Note: the PDK is modified. The flow below ran on IHP SG13G2 with a modified .lib file, in which the cells' delays, pin capacitances and power were randomly rescaled. The results are therefore not those of the original IHP SG13G2. The other PDK files (.lef, .gds, wire RC) are unchanged.

<file path="src/rtl/boa_reset_ctrl_pkg.sv">
// Shared types and constants for the reset/power controller.
package boa_reset_ctrl_pkg;

  // Number of flops in each input synchroniser chain.
  localparam int unsigned SYNC_STAGES = 2;

  // Controller state; the encoding is visible on the state output.
  typedef enum logic [1:0] {
    ST_RESET = 2'd0,
    ST_RUN   = 2'd1,
    ST_SHDN  = 2'd2
  } state_t;

endpackage

</file>
<file path="src/rtl/boa_debounce.sv">
// One button channel: two-flop synchroniser followed by a stability counter.
// The output follows the synchronised level only after it has differed for
// debounce_cycles consecutive cycles; any cycle of agreement restarts the count.
module boa_debounce
  import boa_reset_ctrl_pkg::*;
#(
  parameter int unsigned debounce_cycles = 100000
) (
  input  logic clk,
  input  logic rst_n,
  input  logic i_btn,
  output logic o_btn
);

  localparam int unsigned CW = $clog2(debounce_cycles) + 1;

  logic [SYNC_STAGES-1:0] r_sync;
  logic [CW-1:0]          r_cnt;
  logic                   r_btn;
  logic                   w_sync;

  assign w_sync = r_sync[SYNC_STAGES-1];
  assign o_btn  = r_btn;

  // Bring the raw asynchronous level into the clock domain.
  always_ff @(posedge clk or negedge rst_n) begin
    if (!rst_n) begin
      r_sync <= '0;
    end else begin
      r_sync <= {r_sync[SYNC_STAGES-2:0], i_btn};
    end
  end

  // Accept the new level on the debounce_cycles-th consecutive differing cycle.
  always_ff @(posedge clk or negedge rst_n) begin
    if (!rst_n) begin
      r_cnt <= '0;
      r_btn <= 1'b0;
    end else if (w_sync != r_btn) begin
      if (r_cnt == CW'(debounce_cycles - 1)) begin
        r_btn <= w_sync;
        r_cnt <= '0;
      end else begin
        r_cnt <= r_cnt + 1'b1;
      end
    end else begin
      r_cnt <= '0;
    end
  end

endmodule

</file>
<file path="src/rtl/boa_reset_ctrl.sv">
// Reset / shutdown controller: debounces buttons, merges reset sources,
// stretches the core reset and handles shutdown with edge-triggered wake.
module boa_reset_ctrl
  import boa_reset_ctrl_pkg::*;
#(
  parameter int unsigned          num_btn         = 5,
  parameter logic [num_btn-1:0]   rst_btn_mask    = 5'b00001,
  parameter int unsigned          num_wake        = 1,
  parameter int unsigned          debounce_cycles = 100000,
  parameter int unsigned          rst_hold_cycles = 16
) (
  input  logic                clk,
  input  logic                rst_n,
  input  logic [num_btn-1:0]  btn_in,
  input  logic [num_wake-1:0] wake_in,
  input  logic                pmu_rst_req,
  input  logic                pmu_shdn_req,
  output logic [num_btn-1:0]  btn_out,
  output logic                sys_rst,
  output logic                shdn,
  output logic [1:0]          state
);

  localparam int unsigned HW = $clog2(rst_hold_cycles) + 1;
  localparam logic [HW-1:0] HOLD_RELOAD = HW'(rst_hold_cycles - 1);

  logic [num_btn-1:0]  w_btn;
  logic [num_wake-1:0] r_wake_s1;
  logic [num_wake-1:0] r_wake_s2;
  logic [num_wake-1:0] r_wake_prev;
  logic                w_rst_src;
  logic                w_wake_evt;
  state_t              r_state;
  logic [HW-1:0]       r_hold;
  logic                r_sys_rst;
  logic                r_shdn;

  for (genvar g = 0; g < num_btn; g++) begin : g_btn
    boa_debounce #(
      .debounce_cycles(debounce_cycles)
    ) u_debounce (
      .clk   (clk),
      .rst_n (rst_n),
      .i_btn (btn_in[g]),
      .o_btn (w_btn[g])
    );
  end

  assign btn_out    = w_btn;
  assign w_rst_src  = pmu_rst_req | (|(w_btn & rst_btn_mask));
  assign w_wake_evt = |(r_wake_s2 & ~r_wake_prev);
  assign state      = r_state;
  assign sys_rst    = r_sys_rst;
  assign shdn       = r_shdn;

  // Synchronise wake levels and keep one cycle of history for edge detection.
  // History runs in every state, so a level already high on entering
  // shutdown never looks like a new edge.
  always_ff @(posedge clk or negedge rst_n) begin
    if (!rst_n) begin
      r_wake_s1   <= '0;
      r_wake_s2   <= '0;
      r_wake_prev <= '0;
    end else begin
      r_wake_s1   <= wake_in;
      r_wake_s2   <= r_wake_s1;
      r_wake_prev <= r_wake_s2;
    end
  end

  // State machine; sys_rst/shdn are registered decodes of the next state.
  always_ff @(posedge clk or negedge rst_n) begin
    if (!rst_n) begin
      r_state   <= ST_RESET;
      r_hold    <= HOLD_RELOAD;
      r_sys_rst <= 1'b1;
      r_shdn    <= 1'b0;
    end else begin
      case (r_state)
        ST_RESET: begin
          if (w_rst_src) begin
            r_hold <= HOLD_RELOAD;
          end else if (r_hold == '0) begin
            r_state   <= ST_RUN;
            r_sys_rst <= 1'b0;
            r_shdn    <= 1'b0;
          end else begin
            r_hold <= r_hold - 1'b1;
          end
        end
        ST_RUN: begin
          if (w_rst_src) begin
            r_state   <= ST_RESET;
            r_hold    <= HOLD_RELOAD;
            r_sys_rst <= 1'b1;
            r_shdn    <= 1'b0;
          end else if (pmu_shdn_req) begin
            r_state   <= ST_SHDN;
            r_sys_rst <= 1'b0;
            r_shdn    <= 1'b1;
          end
        end
        ST_SHDN: begin
          if (w_rst_src || w_wake_evt) begin
            r_state   <= ST_RESET;
            r_hold    <= HOLD_RELOAD;
            r_sys_rst <= 1'b1;
            r_shdn    <= 1'b0;
          end
        end
        default: begin
          r_state   <= ST_RESET;
          r_hold    <= HOLD_RELOAD;
          r_sys_rst <= 1'b1;
          r_shdn    <= 1'b0;
        end
      endcase
    end
  end

endmodule

</file>
<file path="config.mk">
export PLATFORM = ihp-sg13g2
export DESIGN_NAME = boa_reset_ctrl
export DESIGN_NICKNAME = d
export VERILOG_FILES = /design/src/rtl/boa_reset_ctrl_pkg.sv /design/src/rtl/boa_debounce.sv /design/src/rtl/boa_reset_ctrl.sv
export SDC_FILE = /design/constraint.sdc
export NUM_CORES = 1
export LEC_CHECK = 0
export BUFFER_PORTS_ARGS = -buffer_cell sg13g2_buf_2
export CAP_MARGIN = 30
export CORE_UTILIZATION = 61
export CTS_CLUSTER_DIAMETER = 60
export DETAILED_ROUTE_END_ITERATION = 10
export HOLD_SLACK_MARGIN = 0.03
export LIB_FILES = /design/modified/sg13g2_stdcell_typ_1p20V_25C.lib
export PLACE_DENSITY = 0.79
export SLEW_MARGIN = 25
export SYNTH_ARGS = -nofsm -noshare
export SYNTH_HDL_FRONTEND = slang
export SYNTH_SLANG_ARGS = --single-unit
</file>
<file path="constraint.sdc">
create_clock -name clk -period 4.8 [get_ports clk]
set_input_delay 0.96 -clock clk [delete_from_list [all_inputs] [get_ports clk]]
set_output_delay 0.96 -clock clk [all_outputs]
set_load 0.02 [all_outputs]
</file>
<file path="ihp-sg13g2_excerpts/config.mk">
# From ihp-sg13g2/config.mk (excerpt)
# A value set with ?= is a default, which the design's own settings replace.
export DONT_USE_CELLS += \
sg13g2_lgcp_1 \
sg13g2_sighold \
sg13g2_slgcp_1 \
sg13g2_dfrbp_2
export CORE_MARGIN ?= 17.5
export PLACE_DENSITY ?= 0.65
export MIN_ROUTING_LAYER    ?= Metal2
export MAX_ROUTING_LAYER    ?= Metal5
</file>
<file path="ihp-sg13g2_excerpts/tech.lef">
# From ihp-sg13g2/lef/sg13g2_tech.lef (excerpt)
LAYER Metal1
  TYPE ROUTING ;
  DIRECTION HORIZONTAL ;
  PITCH 0.42 ;
  WIDTH 0.16 ;
END Metal1
LAYER Metal2
  TYPE ROUTING ;
  DIRECTION VERTICAL ;
  PITCH 0.48 ;
  WIDTH 0.20 ;
END Metal2
LAYER Metal3
  TYPE ROUTING ;
  DIRECTION HORIZONTAL ;
  PITCH 0.42 ;
  WIDTH 0.20 ;
END Metal3
LAYER Metal4
  TYPE ROUTING ;
  DIRECTION VERTICAL ;
  PITCH 0.48 ;
  WIDTH 0.20 ;
END Metal4
LAYER Metal5
  TYPE ROUTING ;
  DIRECTION HORIZONTAL ;
  PITCH 0.42 ;
  WIDTH 0.20 ;
END Metal5
# From ihp-sg13g2/lef/sg13g2_stdcell.lef (excerpt)
SITE CoreSite
  CLASS CORE ;
  SIZE 0.48 BY 3.78 ;
END CoreSite
</file>
<file path="ihp-sg13g2_excerpts/setRC.tcl">
# From ihp-sg13g2/setRC.tcl (excerpt)
# kohm/um and pF/um, for estimates until the routed wires are extracted.
set_layer_rc -layer Metal2 -resistance 2.53519E-03 -capacitance 1.69121E-04
set_layer_rc -layer Metal3 -resistance 1.54329E-03 -capacitance 1.82832E-04
set_layer_rc -layer Metal4 -resistance 6.31424E-04 -capacitance 1.66454E-04
set_layer_rc -layer Metal5 -resistance 6.84051E-04 -capacitance 8.57431E-05
set_wire_rc -signal -resistance 2.07259E-03 -capacitance 1.73072E-04
set_wire_rc -clock -resistance 2.48603E-03 -capacitance 1.44812E-04
</file>
<file path="ihp-sg13g2_excerpts/modified/cells.lib">
/* modified .lib (not the original values) */
/* Excerpt of the modified library that the flow read. It holds, for a selection of cell families,
   the type with the most instances after synthesis (run 1). Some cells of the worst setup path
   after synthesis (run 1) are included. Some of that path's arcs have their delay table, with only
   the index points near the path's slews and loads. Of an arc's conditions, only those that set its
   delay on the path are kept. The other tables are samples, cut to their first index points. Other
   cells, attributes and tables are omitted. */
/* /design/modified/sg13g2_stdcell_typ_1p20V_25C.lib (modified) */
library (sg13g2_stdcell_typ_1p20V_25C) {
  delay_model : table_lookup;
  capacitive_load_unit (1,pf);
  leakage_power_unit : "1pW";
  time_unit : "1ns";
  voltage_unit : "1V";
  nom_voltage : 1.2;
  power_lut_template (POWER_7x7ds1) {
    variable_1 : input_transition_time;
    variable_2 : total_output_net_capacitance;
  }
  lu_table_template (TIMING_DELAY_7x7ds1) {
    variable_1 : input_net_transition;
    variable_2 : total_output_net_capacitance;
  }
  power_lut_template (passive_POWER_7x1ds1) {
    variable_1 : input_transition_time;
  }
  cell (sg13g2_a21oi_1) {
    area : 9.072;
    cell_leakage_power : 139.662;
    pin (Y) {
      direction : "output";
      function : "!((A1*A2)+B1)";
      timing () {
        related_pin : "A1";
        timing_sense : negative_unate;
        timing_type : combinational;
        cell_rise (TIMING_DELAY_7x7ds1) {
          index_1 ("0.0186, 0.0966");
          index_2 ("0.001, 0.0234, 0.039");
          values ( \
            "0.0469102, 0.178703, 0.268736", \
            "0.0726478, 0.211162, 0.301619" \
          );
        }
      }
    }
    pin (A1) {
      direction : "input";
      capacitance : 0.00346601;
    }
    pin (A2) {
      direction : "input";
      capacitance : 0.00350691;
    }
    pin (B1) {
      direction : "input";
      capacitance : 0.00331003;
    }
  }
  cell (sg13g2_and4_1) {
    area : 14.5152;
    cell_leakage_power : 182.291;
    pin (X) {
      direction : "output";
      function : "(A*B*C*D)";
      timing () {
        related_pin : "A";
        timing_sense : positive_unate;
        timing_type : combinational;
        cell_rise (TIMING_DELAY_7x7ds1) {
          index_1 ("0.0186, 0.0966, 0.174");
          index_2 ("0.001, 0.0234, 0.039");
          values ( \
            "0.155883, 0.26941, 0.331839", \
            "0.197088, 0.311556, 0.373873", \
            "0.230742, 0.346466, 0.409198" \
          );
        }
      }
    }
    pin (A) {
      direction : "input";
      capacitance : 0.00274893;
    }
    pin (B) {
      direction : "input";
      capacitance : 0.00289512;
    }
    pin (C) {
      direction : "input";
      capacitance : 0.00288978;
    }
    pin (D) {
      direction : "input";
      capacitance : 0.00289901;
    }
  }
  cell (sg13g2_buf_1) {
    area : 7.2576;
    cell_leakage_power : 104.801;
    pin (X) {
      direction : "output";
      function : "A";
      timing () {
        related_pin : "A";
        timing_sense : positive_unate;
        timing_type : combinational;
        cell_rise (TIMING_DELAY_7x7ds1) {
          index_1 ("0.0186, 0.0966, 0.174");
          index_2 ("0.001, 0.0234, 0.039");
          values ( \
            "0.0492039, 0.114162, 0.157302", \
            "0.0821446, 0.147736, 0.190946", \
            "0.10275, 0.169071, 0.2122" \
          );
        }
      }
    }
    pin (A) {
      direction : "input";
      capacitance : 0.00285187;
    }
  }
  cell (sg13g2_dfrbpq_1) {
    area : 48.9888;
    cell_leakage_power : 403.308;
    pin (Q) {
      direction : "output";
      function : "IQ";
      timing () {
        related_pin : "CLK";
        timing_sense : non_unate;
        timing_type : rising_edge;
        cell_rise (TIMING_DELAY_7x7ds1) {
          index_1 ("0.0186, 0.0966");
          index_2 ("0.001, 0.0234, 0.039");
          values ( \
            "0.243847, 0.345627, 0.4132", \
            "0.302457, 0.405135, 0.472889" \
          );
        }
      }
    }
    pin (CLK) {
      direction : "input";
      capacitance : 0.00368367;
      internal_power () {
        rise_power (passive_POWER_7x1ds1) {
          index_1 ("0.0186, 0.0966");
          values ( \
            "0.0132562, 0.0127926" \
          );
        }
      }
    }
    pin (D) {
      direction : "input";
      capacitance : 0.00188809;
    }
    pin (RESET_B) {
      direction : "input";
      capacitance : 0.00676526;
    }
    ff (IQ,IQN) {
      clear : "RESET_B'";
      clocked_on : "CLK";
      next_state : "D";
    }
  }
  cell (sg13g2_inv_1) {
    area : 5.4432;
    cell_leakage_power : 57.3329;
    pin (Y) {
      direction : "output";
      function : "!(A)";
      timing () {
        related_pin : "A";
        timing_sense : negative_unate;
        timing_type : combinational;
        cell_rise (TIMING_DELAY_7x7ds1) {
          index_1 ("0.0186, 0.0966, 0.174");
          index_2 ("0.001, 0.0234");
          values ( \
            "0.0248833, 0.102725", \
            "0.0481984, 0.154129", \
            "0.0598458, 0.194846" \
          );
        }
      }
    }
    pin (A) {
      direction : "input";
      capacitance : 0.00326889;
    }
  }
  cell (sg13g2_mux2_1) {
    area : 18.144;
    cell_leakage_power : 258.656;
    pin (X) {
      direction : "output";
      function : "(!S*A0)+(S*A1)";
      timing () {
        related_pin : "A0";
        timing_sense : positive_unate;
        timing_type : combinational;
        cell_rise (TIMING_DELAY_7x7ds1) {
          index_1 ("0.0186, 0.0966");
          index_2 ("0.001, 0.0234, 0.039");
          values ( \
            "0.110423, 0.209128, 0.27117", \
            "0.16006, 0.25923, 0.321407" \
          );
        }
      }
    }
    pin (A0) {
      direction : "input";
      capacitance : 0.00336447;
    }
    pin (A1) {
      direction : "input";
      capacitance : 0.00349038;
    }
    pin (S) {
      direction : "input";
      capacitance : 0.00611088;
    }
  }
  cell (sg13g2_nand3_1) {
    area : 9.072;
    cell_leakage_power : 122.931;
    pin (Y) {
      direction : "output";
      function : "!(A*B*C)";
    }
    pin (A) {
      direction : "input";
      capacitance : 0.00302376;
    }
    pin (B) {
      direction : "input";
      capacitance : 0.00315996;
    }
    pin (C) {
      direction : "input";
      capacitance : 0.00312813;
    }
  }
  cell (sg13g2_nand4_1) {
    area : 10.8864;
    pin (Y) {
      direction : "output";
      function : "!(A*B*C*D)";
      timing () {
        related_pin : "B";
        timing_sense : negative_unate;
        timing_type : combinational;
        cell_fall (TIMING_DELAY_7x7ds1) {
          index_1 ("0.0966, 0.174");
          index_2 ("0.001, 0.0234");
          values ( \
            "0.16702, 0.483707", \
            "0.198722, 0.535943" \
          );
        }
      }
    }
    pin (A) {
      direction : "input";
      capacitance : 0.00301458;
    }
    pin (B) {
      direction : "input";
      capacitance : 0.00316086;
    }
    pin (C) {
      direction : "input";
      capacitance : 0.00318052;
    }
    pin (D) {
      direction : "input";
      capacitance : 0.00314931;
    }
  }
  cell (sg13g2_nor2_1) {
    area : 7.2576;
    cell_leakage_power : 76.2896;
    pin (Y) {
      direction : "output";
      function : "!(A+B)";
      internal_power () {
        related_pin : "B";
        rise_power (POWER_7x7ds1) {
          index_1 ("0.0186, 0.0966, 0.174");
          index_2 ("0.001, 0.0234");
          values ( \
            "0.00279114, 0.00331319", \
            "0.0026869, 0.0029967", \
            "0.00287945, 0.00296906" \
          );
        }
      }
    }
    pin (A) {
      direction : "input";
      capacitance : 0.00416573;
    }
    pin (B) {
      direction : "input";
      capacitance : 0.00399911;
    }
  }
  cell (sg13g2_nor3_1) {
    area : 9.072;
    pin (Y) {
      direction : "output";
      function : "!(A+B+C)";
      timing () {
        related_pin : "C";
        timing_sense : negative_unate;
        timing_type : combinational;
        cell_fall (TIMING_DELAY_7x7ds1) {
          index_1 ("0.174, 0.3294");
          index_2 ("0.001, 0.0234");
          values ( \
            "0.0980889, 0.252211", \
            "0.123325, 0.336036" \
          );
        }
      }
    }
    pin (A) {
      direction : "input";
      capacitance : 0.00412504;
    }
    pin (B) {
      direction : "input";
      capacitance : 0.0041405;
    }
    pin (C) {
      direction : "input";
      capacitance : 0.0039713;
    }
  }
  cell (sg13g2_nor4_2) {
    area : 21.7728;
    pin (Y) {
      direction : "output";
      function : "!(A+B+C+D)";
      timing () {
        related_pin : "A";
        timing_sense : negative_unate;
        timing_type : combinational;
        cell_rise (TIMING_DELAY_7x7ds1) {
          index_1 ("0.3294, 0.6408");
          index_2 ("0.001, 0.0468");
          values ( \
            "0.288537, 0.764197", \
            "0.331667, 0.858788" \
          );
        }
      }
    }
    pin (A) {
      direction : "input";
      capacitance : 0.00788967;
    }
    pin (B) {
      direction : "input";
      capacitance : 0.00783251;
    }
    pin (C) {
      direction : "input";
      capacitance : 0.00777072;
    }
    pin (D) {
      direction : "input";
      capacitance : 0.00758154;
    }
  }
  cell (sg13g2_o21ai_1) {
    area : 9.072;
    cell_leakage_power : 100.046;
    pin (Y) {
      direction : "output";
      function : "!((A1+A2)*B1)";
      timing () {
        related_pin : "A1";
        timing_sense : negative_unate;
        timing_type : combinational;
        cell_rise (TIMING_DELAY_7x7ds1) {
          index_1 ("0.0186, 0.0966");
          index_2 ("0.001, 0.0234");
          values ( \
            "0.0802098, 0.268352", \
            "0.114418, 0.307238" \
          );
        }
      }
    }
    pin (A1) {
      direction : "input";
      capacitance : 0.00407958;
    }
    pin (A2) {
      direction : "input";
      capacitance : 0.00404213;
    }
    pin (B1) {
      direction : "input";
      capacitance : 0.00388365;
    }
  }
  cell (sg13g2_or3_1) {
    area : 12.7008;
    cell_leakage_power : 97.5384;
    pin (X) {
      direction : "output";
      function : "(A+B+C)";
      timing () {
        related_pin : "A";
        timing_sense : positive_unate;
        timing_type : combinational;
        cell_rise (TIMING_DELAY_7x7ds1) {
          index_1 ("0.0186, 0.0966");
          index_2 ("0.001, 0.0234, 0.039");
          values ( \
            "0.0716576, 0.146739, 0.195257", \
            "0.117041, 0.192559, 0.241033" \
          );
        }
      }
    }
    pin (A) {
      direction : "input";
      capacitance : 0.00259423;
    }
    pin (B) {
      direction : "input";
      capacitance : 0.00252763;
    }
    pin (C) {
      direction : "input";
      capacitance : 0.00240308;
    }
  }
  cell (sg13g2_xnor2_1) {
    area : 14.5152;
    cell_leakage_power : 309.68;
    pin (Y) {
      direction : "output";
      function : "!(A^B)";
      timing () {
        related_pin : "B";
        timing_sense : positive_unate;
        timing_type : combinational;
        when : "A";
        cell_rise (TIMING_DELAY_7x7ds1) {
          index_1 ("0.3294, 0.6408, 1.263");
          index_2 ("0.001, 0.0234");
          values ( \
            "0.267226, 0.393457", \
            "0.341136, 0.479158", \
            "0.437884, 0.597671" \
          );
        }
      }
      internal_power () {
        related_pin : "B";
        rise_power (POWER_7x7ds1) {
          index_1 ("0.0186, 0.0966");
          index_2 ("0.001, 0.0234, 0.039");
          values ( \
            "0.0103411, 0.0102981, 0.0100635", \
            "0.00990271, 0.0101077, 0.0100579" \
          );
        }
      }
    }
    pin (A) {
      direction : "input";
      capacitance : 0.00573423;
    }
    pin (B) {
      direction : "input";
      capacitance : 0.00519008;
    }
  }
}
</file>
(results with the modified .lib)
-- Cells and area after synthesis (run 1), for the excerpt's cell types
- cells by type (cell type ; number ; area (µm²)):
    dfrbpq_1 ; 116 ; 5682.7
    nor2_1 ; 83 ; 602.4
    xnor2_1 ; 38 ; 551.6
    buf_1 ; 36 ; 261.3
    nand3_1 ; 33 ; 299.4
    nand4_1 ; 31 ; 337.5
    inv_1 ; 26 ; 141.5
    o21ai_1 ; 22 ; 199.6
    a21oi_1 ; 19 ; 172.4
    nor3_1 ; 16 ; 145.2
    and4_1 ; 12 ; 174.2
    mux2_1 ; 10 ; 181.4
    or3_1 ; 8 ; 101.6
    nor4_2 ; 6 ; 130.6
    other types (12) ; 112 ; 1230.0
    total ; 568 ; 10211.3

-- Slew, load and delay along the worst setup path after synthesis (run 1)
OpenSTA, ideal clock, no wires.
- kind: reg2reg
- launch clock arrival: 0.0000 ns
- arcs (cell type ; timing arc ; edges ; input slew (ns) ; fanout ; output load (pF) ; arc delay (ns)):
    dfrbpq_1 ; CLK -> Q ; rise -> rise ; 0.0000 ; 6 ; 0.0221 ; 0.3254
    nand4_1 ; B -> Y ; rise -> fall ; 0.1528 ; 4 ; 0.0225 ; 0.5084
    nor4_2 ; A -> Y ; fall -> rise ; 0.4808 ; 5 ; 0.0186 ; 0.5016
    xnor2_1 ; B -> Y ; rise -> rise ; 0.3934 ; 1 ; 0.0041 ; 0.3001
    nor3_1 ; C -> Y ; rise -> fall ; 0.2142 ; 1 ; 0.0019 ; 0.1114
- data arrival time: 1.7469 ns
- data required time: 4.5426 ns
- setup slack: 2.7957 ns

(results with the modified .lib)
==> results.py, run 1 <==
metrics = {
    "critical_path": {
        "end_kind": "flip-flop",
        "cp_max_fo": 6,
        "cp_top_family": "simple AND/OR/NAND/NOR gates",
        "cp_cell_sequence": "nand4_1 > nor4_2 > nand3_1 > mux2_1",
        "slowest_stage": "nand4_1",
        "cp.required_ns": 5.06,
        "crit_type": "reg -> reg",
        "critPathArrivalTime_ns": 2.75,
        "cp-start-kind": "flip-flop",
        "cp_num_buf_inv": 0,
        "cp_slowest_stage_delay_ns": 0.77,
    },
    "drt": {
        "route.vias.total": 4064,
        "detail-route-antenna-nets": 0,
        "drc": 0,
        "dr.pass1.iters": 4,
        "routedWlPerCell_um": 22.51,
        "wl_um": 14300,
        "via_per_inst": 6.400,
        "drt_iter0_markers": 345,
    },
    "synth": {
        "ys_types": 26,
        "yosysSeqAreaShare_pct": 55.65,
        "synth_area_leaders": "dfrbpq_1 (56%), nor2_1 (5.9%), xnor2_1 (5.4%)",
        "synth.avg_cell_area_um2": 17.98,
        "ys_ff_latch": 116,
        "netlist.top_cell.by_area": "dfrbpq_1",
        "synth_fp_nets": 578,
        "syn_area_um2": 10210,
        "yosysTopAreaCellShare_pct": 55.65,
        "ys_warn_count": 1,
        "netlist_instances": 568,
    },
    "sta": {
        "maxSlewHeadroom_pct": 69.30,
        "setup_violations": 0,
        "fin_crit_sh_pct": 51.76,
        "worstMarginPinSlew_ns": 0.7697,
        "slew_violations": 0,
        "fmax_ghz": 0.4025,
        "hold_violations": 0,
        "drv_fanout": 1,
        "finalSetupTns_ns": 0,
        "rsz0062_at_grt": "no",
        "whs_ns": 0.3064,
        "fin_crit_ns": 2.484,
        "clock_skew_ns": 0.009901,
    },
    "power_and_ir_drop": {
        "p_int_mw": 2.550,
        "pwr_density_cell_nw_per_um2": 261.1,
        "swShare_pct": 13.19,
        "ir_drop_mv": 2.560,
        "p_leak_nw": 395.9,
        "seqPwrFrac_pct": 54.3,
        "clkPwrFrac_pct": 43.9,
        "pwr-share-comb_pct": 1.8,
        "p_switching_mw": 0.3876,
    },
    "clock_tree": {
        "clk_pin_slew_worst_paths_ns": 0.04,
        "numClockSinks": 116,
        "ctsResizeCount": 0,
        "clockBufferDepth": 3,
        "insertion_delay_ns": 0.46,
        "numCtsBuffers": 49,
        "cts-root-buf": "buf_4",
        "postCtsSetupBuffers": 0,
        "holdBufCountCts": 0,
        "cts_htree_levels": 5,
        "cts_tree": "done",
    },
    "layout": {
        "final_nets": 635,
        "seq_area_um2": 5683,
        "fill_cells": 685,
        "synthToLayoutAreaGrowth_pct": 10.18,
        "n_antenna_cell": 0,
        "drive_above_1_share_pct": 13.39,
        "multi_input_area_um2": 4117,
    },
    "floorplanning": {
        "die_h_um": 164.4,
        "core_area_um2": 16110,
        "initial_utilization_pct": 63.40,
        "std_cell_rows": 33,
        "n_tap_cell": 0,
        "io_pins": 19,
        "die_w_um": 164.4,
        "dieArea_um2": 27020,
    },
    "placed_design": {
        "routabilityCongestion": 0.4788,
        "portBuffers": 18,
        "hpwl_um": 9948,
    },
    "grt": {
        "grtUsageTotal_pct": 7.671,
        "busiest_layer": "Metal2",
        "grt_max_degree": 17,
        "globalRoutemetal2Util_pct": 20.42,
        "grt_pass1_vias": 4109,
        "antenna_found_initial": 0,
        "grt_pass1_wl_um": 24340,
        "grt_overflow_total": 0,
        "use_metal4_pct": 0,
        "grtUsagemetal3_pct": 11.26,
    },
    "run": {
        "cap_violations": 0,
    },
    "status": {
        "failed_checks": "max-fanout violations",
        "status": "complete, but fails checks",
    },
    "min_path": {
        "hold_class": "reg -> reg",
    },
}
power by group through the flow:
stage / clock network [mW] / logic (mW) / registers [mW]
floorplan: 0 / 0.0262 / 1.61
global placement: 0 / 0.0519 / 1.61
detailed placement: 0 / 0.0531 / 1.61
CTS: 1.30 / 0.0535 / 1.59
global route: 1.36 / 0.0584 / 1.60
finish: 1.29 / 0.0530 / 1.60
cell usage after synthesis (all sizes together):
library cell / count
nand3: 33
mux2: 10
nor4: 16
and4: 12
xnor2: 38
nand2b: 4
a221oi: 1
buf: 37
nor2b: 13
and2: 9
a22oi: 3
nor2: 83
o21ai: 22
or3: 8
a21o: 4
or4: 6
nand2: 26
xor2: 32
nor3: 16
nand4: 31
inv: 26
a21oi: 19
nand3b: 3
dfrbpq: 116
area by class of cell:
cell class,instances,area share [%]
clock buffer,61,8.579
sequential,116,50.51
timing repair buffer,43,3.064
multi-input combinational,389,36.59
inverter,26,1.258
stage by stage:
stage	cells	cell area [um2]	util [%]	worst slack (ns)	power, mW
2_1_floorplan	568	10210	-	2.796	1.636
3_3_place_gp	574	10290	63.86	2.433	1.663
3_5_place_dp	574	10290	63.86	2.354	1.665
4_1_cts	635	11250	69.85	2.340	2.948
5_1_grt	635	11250	69.85	2.142	3.011
6_report	635	11250	69.85	2.316	2.938
path summary, 6_finish.rpt:
path / start / end / slack, ns / cells after the start
max in group asynchronous: rst_n / r_hold[4] / 2.87 / 5
worst min-delay path: g_btn[4].u_debounce.r_sync[0] / g_btn[4].u_debounce.r_sync[1] / 0.31 / 0
worst max-delay path: g_btn[0].u_debounce.r_cnt[0] / g_btn[0].u_debounce.r_cnt[17] / 2.32 / 4
worst max register to register: g_btn[0].u_debounce.r_cnt[0] / g_btn[0].u_debounce.r_cnt[17] / 2.32 / 4
min in group asynchronous: rst_n / g_btn[4].u_debounce.r_cnt[5] / 0.81 / 1
worst min register to register: g_btn[4].u_debounce.r_sync[0] / g_btn[4].u_debounce.r_sync[1] / 0.31 / 0
layout by cell type (no fill, tap or decap):
cell type / count
inv_1: 26
and4_1: 12
nor4_2: 6
buf_2: 30
or3_1: 8
nand4_1: 31
or4_1: 6
buf_4: 33
nor4_1: 10
buf_1: 25
nand2_1: 26
nor2_1: 83
a21oi_1: 19
and2_1: 9
nand3_1: 33
nor3_1: 16
a22oi_1: 3
nor2b_1: 13
xnor2_1: 38
xor2_1: 32
a221oi_1: 1
dfrbpq_1: 116
mux2_1: 10
nand3b_1: 3
buf_8: 16
a21o_1: 4
nand2b_1: 4
o21ai_1: 22
routing by layer:
layer   routed length, um  vias up
Metal5                  0        -
Metal4                250        0
Metal3               5836       68
Metal2               8210     1838
Metal1                  -     2158
logic make-up after synthesis:
family	count (synthesis)	synth area share, %
compound gates	49	4.601
xor+xnor	70	9.950
buf+inv	63	4.033
flops	116	55.65
mux	10	1.777
simple gates	260	23.99
state kept, by name (all words and copies together) (netlist names):
name                     cells
r_wake_s2                    1
shdn                         1
g_btn.u_debounce.r_sync     10
sys_rst                      1
g_btn.u_debounce.o_btn       5
r_wake_prev                  1
r_hold                       5
r_wake_s1                    1
g_btn.u_debounce.r_cnt      90
state                        1
worst reg2reg max path, stage by stage (launching register included):
cell,delay [ns]
dfrbpq_1,0.39
nand4_1,0.77
nor4_2,0.56
nand3_1,0.32
mux2_1,0.26
Power figures use the tool's default switching activity.
==> inputs of run 2 (changes only) <==
==> constraint.sdc (replaced) <==
create_clock -name clk -period 2.3 [get_ports clk]
set_input_delay 0.46 -clock clk [delete_from_list [all_inputs] [get_ports clk]]
set_output_delay 0.46 -clock clk [all_outputs]
set_load 0.02 [all_outputs]
(results with the modified .lib)
==> run 2 against run 1 <==
Compared with the run above:
- the run still ends with max-fanout violations unresolved
- combinational power grew 120%
- final area increased by 1.6%
- clock power increased by 110%
- clock-buffer cell count is the same
- flip-flop and latch count unchanged
- final cell count up 3.9%
- non-clock buffer count is 25 higher
==> results.py, run 2 (synthesis results as in run 1) <==
metrics = {
    "layout": {
        "instances_no_fill": 660,
        "layout_commonest_cell": "dfrbpq_1",
        "drive_above_1_share_pct": 13.03,
        "fill_cells": 724,
        "top_regs": "g_btn.u_debounce.r_cnt x90, g_btn.u_debounce.r_sync x10",
        "fin_util_pct": 70.99,
        "finalInstanceArea_um2": 11430,
        "final_nets": 660,
        "synthToLayoutAreaGrowth_pct": 11.98,
        "top_register": "g_btn.u_debounce.r_cnt",
        "layout_common_cells": "dfrbpq_1 (116), nor2_1 (83), buf_1 (49)",
        "n_antenna_cell": 0,
        "largest_reg_flops": 90,
    },
    "clock_tree": {
        "insertion_delay_ns": 0.46,
        "ctsResizeCount": 0,
        "postCtsSetupBuffers": 0,
        "numCtsBuffers": 49,
        "cts_htree_levels": 5,
        "numClockSinks": 116,
        "clk_pin_slew_worst_paths_ns": 0.04,
        "cts-root-buf": "buf_4",
        "holdBufCountCts": 0,
        "cts_tree": "done",
        "clockBufferDepth": 3,
    },
    "critical_path": {
        "cp_num_buf_inv": 0,
        "end_kind": "flip-flop",
        "cp_cell_sequence": "and4_1 > nand4_1 > o21ai_1 > nor2_1",
        "slowest_stage": "o21ai_1",
        "cp.required_ns": 2.51,
        "cp_top_family": "simple AND/OR/NAND/NOR gates",
        "cp_slowest_stage_delay_ns": 0.48,
        "cp_max_fo": 8,
        "crit_type": "reg -> reg",
        "critPathArrivalTime_ns": 2.31,
        "cp-start-kind": "flip-flop",
    },
    "power_and_ir_drop": {
        "pwr_density_cell_nw_per_um2": 538.4,
        "p_leak_nw": 372.2,
        "ir_drop_mv": 12.20,
    },
    "drt": {
        "drt_iter0_markers": 233,
        "routedWlPerCell_um": 22.73,
        "wl_um": 15000,
        "drc": 0,
        "via_per_inst": 6.348,
        "dr.pass1.iters": 4,
        "detail-route-antenna-nets": 0,
        "route.vias.total": 4190,
    },
    "floorplanning": {
        "core_area_um2": 16110,
        "die_w_um": 164.4,
        "n_tap_cell": 0,
        "initial_utilization_pct": 63.40,
        "io_pins": 19,
        "dieArea_um2": 27020,
        "std_cell_rows": 33,
        "die_h_um": 164.4,
    },
    "sta": {
        "fin_crit_sh_pct": 90.99,
        "worstMarginPinSlew_ns": 0.5977,
        "finalSetupTns_ns": 0,
        "maxSlewHeadroom_pct": 76.16,
        "clock_skew_ns": 0.009247,
        "fmax_ghz": 0.4779,
        "setup_violations": 0,
        "hold_violations": 0,
        "drv_fanout": 1,
        "fin_crit_ns": 2.093,
        "slew_violations": 0,
        "rsz0062_at_grt": "no",
    },
    "grt": {
        "grt_overflow_total": 0,
        "grt_pass1_vias": 4266,
        "antenna_found_initial": 0,
        "grt_pass1_wl_um": 25670,
        "grtUsageTotal_pct": 8.034,
        "grt_max_degree": 17,
    },
    "placed_design": {
        "dp.cells": 599,
        "portBuffers": 18,
        "routabilityCongestion": 0.4662,
        "place_area_um2": 10470,
        "hpwl_um": 10420,
    },
    "min_path": {
        "hold_class": "in -> reg",
    },
    "status": {
        "status": "complete, but fails checks",
        "failed_checks": "max-fanout violations",
    },
    "run": {
        "cap_violations": 0,
    },
}
-- run 2: cell types whose count changed in the layout (fill, tap and decap cells not counted), sizes merged --
cell  before  now
buf      104  129
-- run 2: stage by stage --
step | worst slack (ns) | power [mW] | hold WS [ns]
after detailed placement | 0.2725 | 3.480 | 0.2998
after global placement | 0.3335 | 3.475 | 0.2952
after global routing | 0.02641 | 6.303 | 0.06874
after CTS | 0.2300 | 6.176 | 0.08464
after floorplan | 0.2957 | 3.415 | 0.2936
final | 0.2073 | 6.156 | 0.1080
-- run 2: routing by layer --
layer / track usage [%] / wire length, um / part of all wire (%) / vias to the layer above
Metal1: - / - / - / 2208
Metal2: 21.99 / 8427 / 56 / 1883
Metal3: 11.28 / 5989 / 40 / 97
Metal4: 0.06760 / 573 / 3.8 / 2
Metal5: 0 / 9 / 0.060 / -
-- run 2: path summary, 6_finish.rpt --
check | start | end | slack [ns] | cells after the start
hold / removal | btn_in[4] | g_btn[4].u_debounce.r_sync[0] | 0.11 | 1
setup reg to reg | g_btn[2].u_debounce.r_cnt[0] | g_btn[2].u_debounce.r_cnt[5] | 0.21 | 4
setup / recovery | g_btn[2].u_debounce.r_cnt[0] | g_btn[2].u_debounce.r_cnt[5] | 0.21 | 4
min in group asynchronous | rst_n | g_btn[1].u_debounce.r_cnt[1] | 0.49 | 2
max in group asynchronous | rst_n | g_btn[3].u_debounce.r_cnt[11] | 1.32 | 3
hold reg to reg | r_wake_s1 | r_wake_s2 | 0.31 | 0
-- run 2: power breakdown --
part	internal, mW	switching (mW)	total (mW)
logic	0.0466	0.0705	0.117
registers	3.30	0.0231	3.33
clock network	1.98	0.736	2.71
-- run 2: layout make-up --
type	instances	area, um2	area share (%)
Timing Repair Buffer	68	528.0	4.618
Sequential cell	116	5683	49.70
Inverter	26	141.5	1.238
Clock buffer	61	965.3	8.442
Multi-Input combinational cell	389	4117	36.00
==> inputs of run 3 (changes only) <==
--- a/config.mk
+++ b/config.mk
@@ -8,6 +8,7 @@
 export BUFFER_PORTS_ARGS = -buffer_cell sg13g2_buf_2
 export CAP_MARGIN = 30
 export CORE_UTILIZATION = 61
+export CTS_BUF_LIST = sg13g2_buf_4
 export CTS_CLUSTER_DIAMETER = 60
 export DETAILED_ROUTE_END_ITERATION = 10
 export HOLD_SLACK_MARGIN = 0.03
(results with the modified .lib)
==> run 3 against run 2 <==
Compared with the run above:
- the run still ends with max-fanout violations unresolved
- clock-buffer cell count fell by 12
- sequential power is essentially flat
- die area did not move
- routed wire length rose by 1.3%
- total power is 11% lower
- critical path depth is the same
- critical path type unchanged
- global-route usage grew 0.078 points
- sequential share of layout area is 0.83 points higher
- setup slack got worse by 0.012 ns
==> results.py, run 3 (synthesis results as in run 1) <==
metrics = {
    "status": {
        "status": "complete, but fails checks",
        "failed_checks": "max-fanout violations",
    },
    "clock_tree": {
        "postCtsSetupBuffers": 0,
        "insertion_delay_ns": 0.40,
        "cts-root-buf": "buf_4",
        "numClockSinks": 116,
        "ctsResizeCount": 0,
        "cts_htree_levels": 5,
        "cts_tree": "done",
        "clk_pin_slew_worst_paths_ns": 0.04,
        "holdBufCountCts": 0,
        "numCtsBuffers": 49,
        "clockBufferDepth": 3,
    },
    "power_and_ir_drop": {
        "pwr_density_cell_nw_per_um2": 489.0,
        "ir_drop_mv": 7.645,
        "p_leak_nw": 379.9,
    },
    "min_path": {
        "hold_class": "in -> reg",
        "hold_path_end": "r_wake_s1",
        "hold_depth": 1,
        "hp-start": "wake_in",
    },
    "floorplanning": {
        "core_area_um2": 16110,
        "std_cell_rows": 33,
        "n_tap_cell": 0,
        "io_pins": 19,
        "die_w_um": 164.4,
        "initial_utilization_pct": 63.40,
        "dieArea_um2": 27020,
        "die_h_um": 164.4,
    },
    "placed_design": {
        "routabilityCongestion": 0.4662,
        "portBuffers": 18,
        "dp_slack_ns": 0.2725,
        "hpwl_um": 10420,
    },
    "critical_path": {
        "cp_max_fo": 8,
        "r2r_cells": 4,
        "crit_type": "reg -> reg",
        "rrSetupSlack_ns": 0.20,
        "end_kind": "flip-flop",
        "critPathArrivalTime_ns": 2.26,
        "cp-start-kind": "flip-flop",
        "rr_endpoint": "g_btn[2].u_debounce.r_cnt[5]",
        "cp.required_ns": 2.45,
        "reg2reg_from": "g_btn[2].u_debounce.r_cnt[0]",
    },
    "sta": {
        "maxSlewHeadroom_pct": 76.89,
        "hold_violations": 0,
        "finalSetupTns_ns": 0,
        "worstMarginPinSlew_ns": 0.5795,
        "clock_skew_ns": 0.01535,
        "fin_ws_ns": 0.1952,
        "drv_fanout": 1,
        "fmax_ghz": 0.4751,
        "slew_violations": 0,
        "setup_violations": 0,
        "rsz0062_at_grt": "no",
        "fin_crit_ns": 2.105,
        "fin_crit_sh_pct": 91.51,
    },
    "grt": {
        "antenna_found_initial": 0,
        "grt_pass1_wl_um": 25770,
        "grt_pass1_vias": 4282,
        "grt_max_degree": 17,
        "grt_overflow_total": 0,
        "grtUsageTotal_pct": 8.112,
    },
    "layout": {
        "n_antenna_cell": 0,
        "drive_above_1_share_pct": 11.21,
        "layout_common_cells": "dfrbpq_1 (116), nor2_1 (83), buf_4 (49), buf_1 (49)",
        "final_nets": 660,
        "layout_commonest_cell": "dfrbpq_1",
        "top_regs": "g_btn.u_debounce.r_cnt x90, g_btn.u_debounce.r_sync x10",
        "fin_util_pct": 69.82,
        "largest_reg_flops": 90,
        "top_register": "g_btn.u_debounce.r_cnt",
        "synthToLayoutAreaGrowth_pct": 10.13,
    },
    "drt": {
        "dr.pass1.iters": 4,
        "drt_iter0_markers": 273,
        "via_per_inst": 6.359,
        "wl_um": 15200,
        "detail-route-antenna-nets": 0,
        "routedWlPerCell_um": 23.03,
        "drc": 0,
        "route.vias.total": 4197,
    },
    "run": {
        "cap_violations": 0,
    },
}
[run 3: cell count changes in the layout (fill, tap and decap cells not counted), sizes merged]
cell and change:
buf -12, inv +12
[run 3: worst max path at each step]
stage	from	end	slack, ns	cells after the start
detailed placement	g_btn[2].u_debounce.r_cnt[0]	g_btn[2].u_debounce.r_cnt[5]	0.27	4
finish	g_btn[2].u_debounce.r_cnt[0]	g_btn[2].u_debounce.r_cnt[5]	0.20	4
floorplan	g_btn[1].u_debounce.r_cnt[0]	g_btn[1].u_debounce.r_cnt[15]	0.30	4
global placement	g_btn[2].u_debounce.r_cnt[0]	g_btn[2].u_debounce.r_cnt[9]	0.33	4
global route	g_btn[2].u_debounce.r_cnt[0]	g_btn[2].u_debounce.r_cnt[9]	0.03	4
CTS	g_btn[2].u_debounce.r_cnt[0]	g_btn[2].u_debounce.r_cnt[5]	0.23	4
[run 3: final cells by class]
type | instances | area (um2)
Clock buffer | 49 | 711.2
Clock inverter | 12 | 65.32
Fill cell | 741 | 4861
Inverter | 26 | 141.5
Multi-Input combinational cell | 389 | 4117
Sequential cell | 116 | 5683
Timing Repair Buffer | 68 | 528.0
[run 3: routing by layer]
metal	vias to the layer above	wire (um)	global-route usage (%)
Metal1	2207	-	-
Metal2	1907	8554	21.70
Metal3	83	6157	11.59
Metal4	0	490	0.3042
Metal5	-	0	0
[run 3: power breakdown]
part	switching, mW	internal (mW)
logic	0.0711	0.0466
clock network	0.673	1.38
registers	0.0232	3.30
[run 3: critical path: stages, from the launching register on]
cell	delay (ns)
dfrbpq_1	0.38
and4_1	0.43
nand4_1	0.37
o21ai_1	0.49
nor2_1	0.20
[run 3: stage by stage]
step	cells	hold WS [ns]	area (um2)	power [mW]
2_1_floorplan	568	0.2936	10210	3.415
3_3_place_gp	599	0.2952	10470	3.475
3_5_place_dp	599	0.2998	10470	3.480
4_1_cts	660	0.1517	11250	5.518
5_1_grt	660	0.1164	11250	5.642
6_report	660	0.1701	11250	5.499
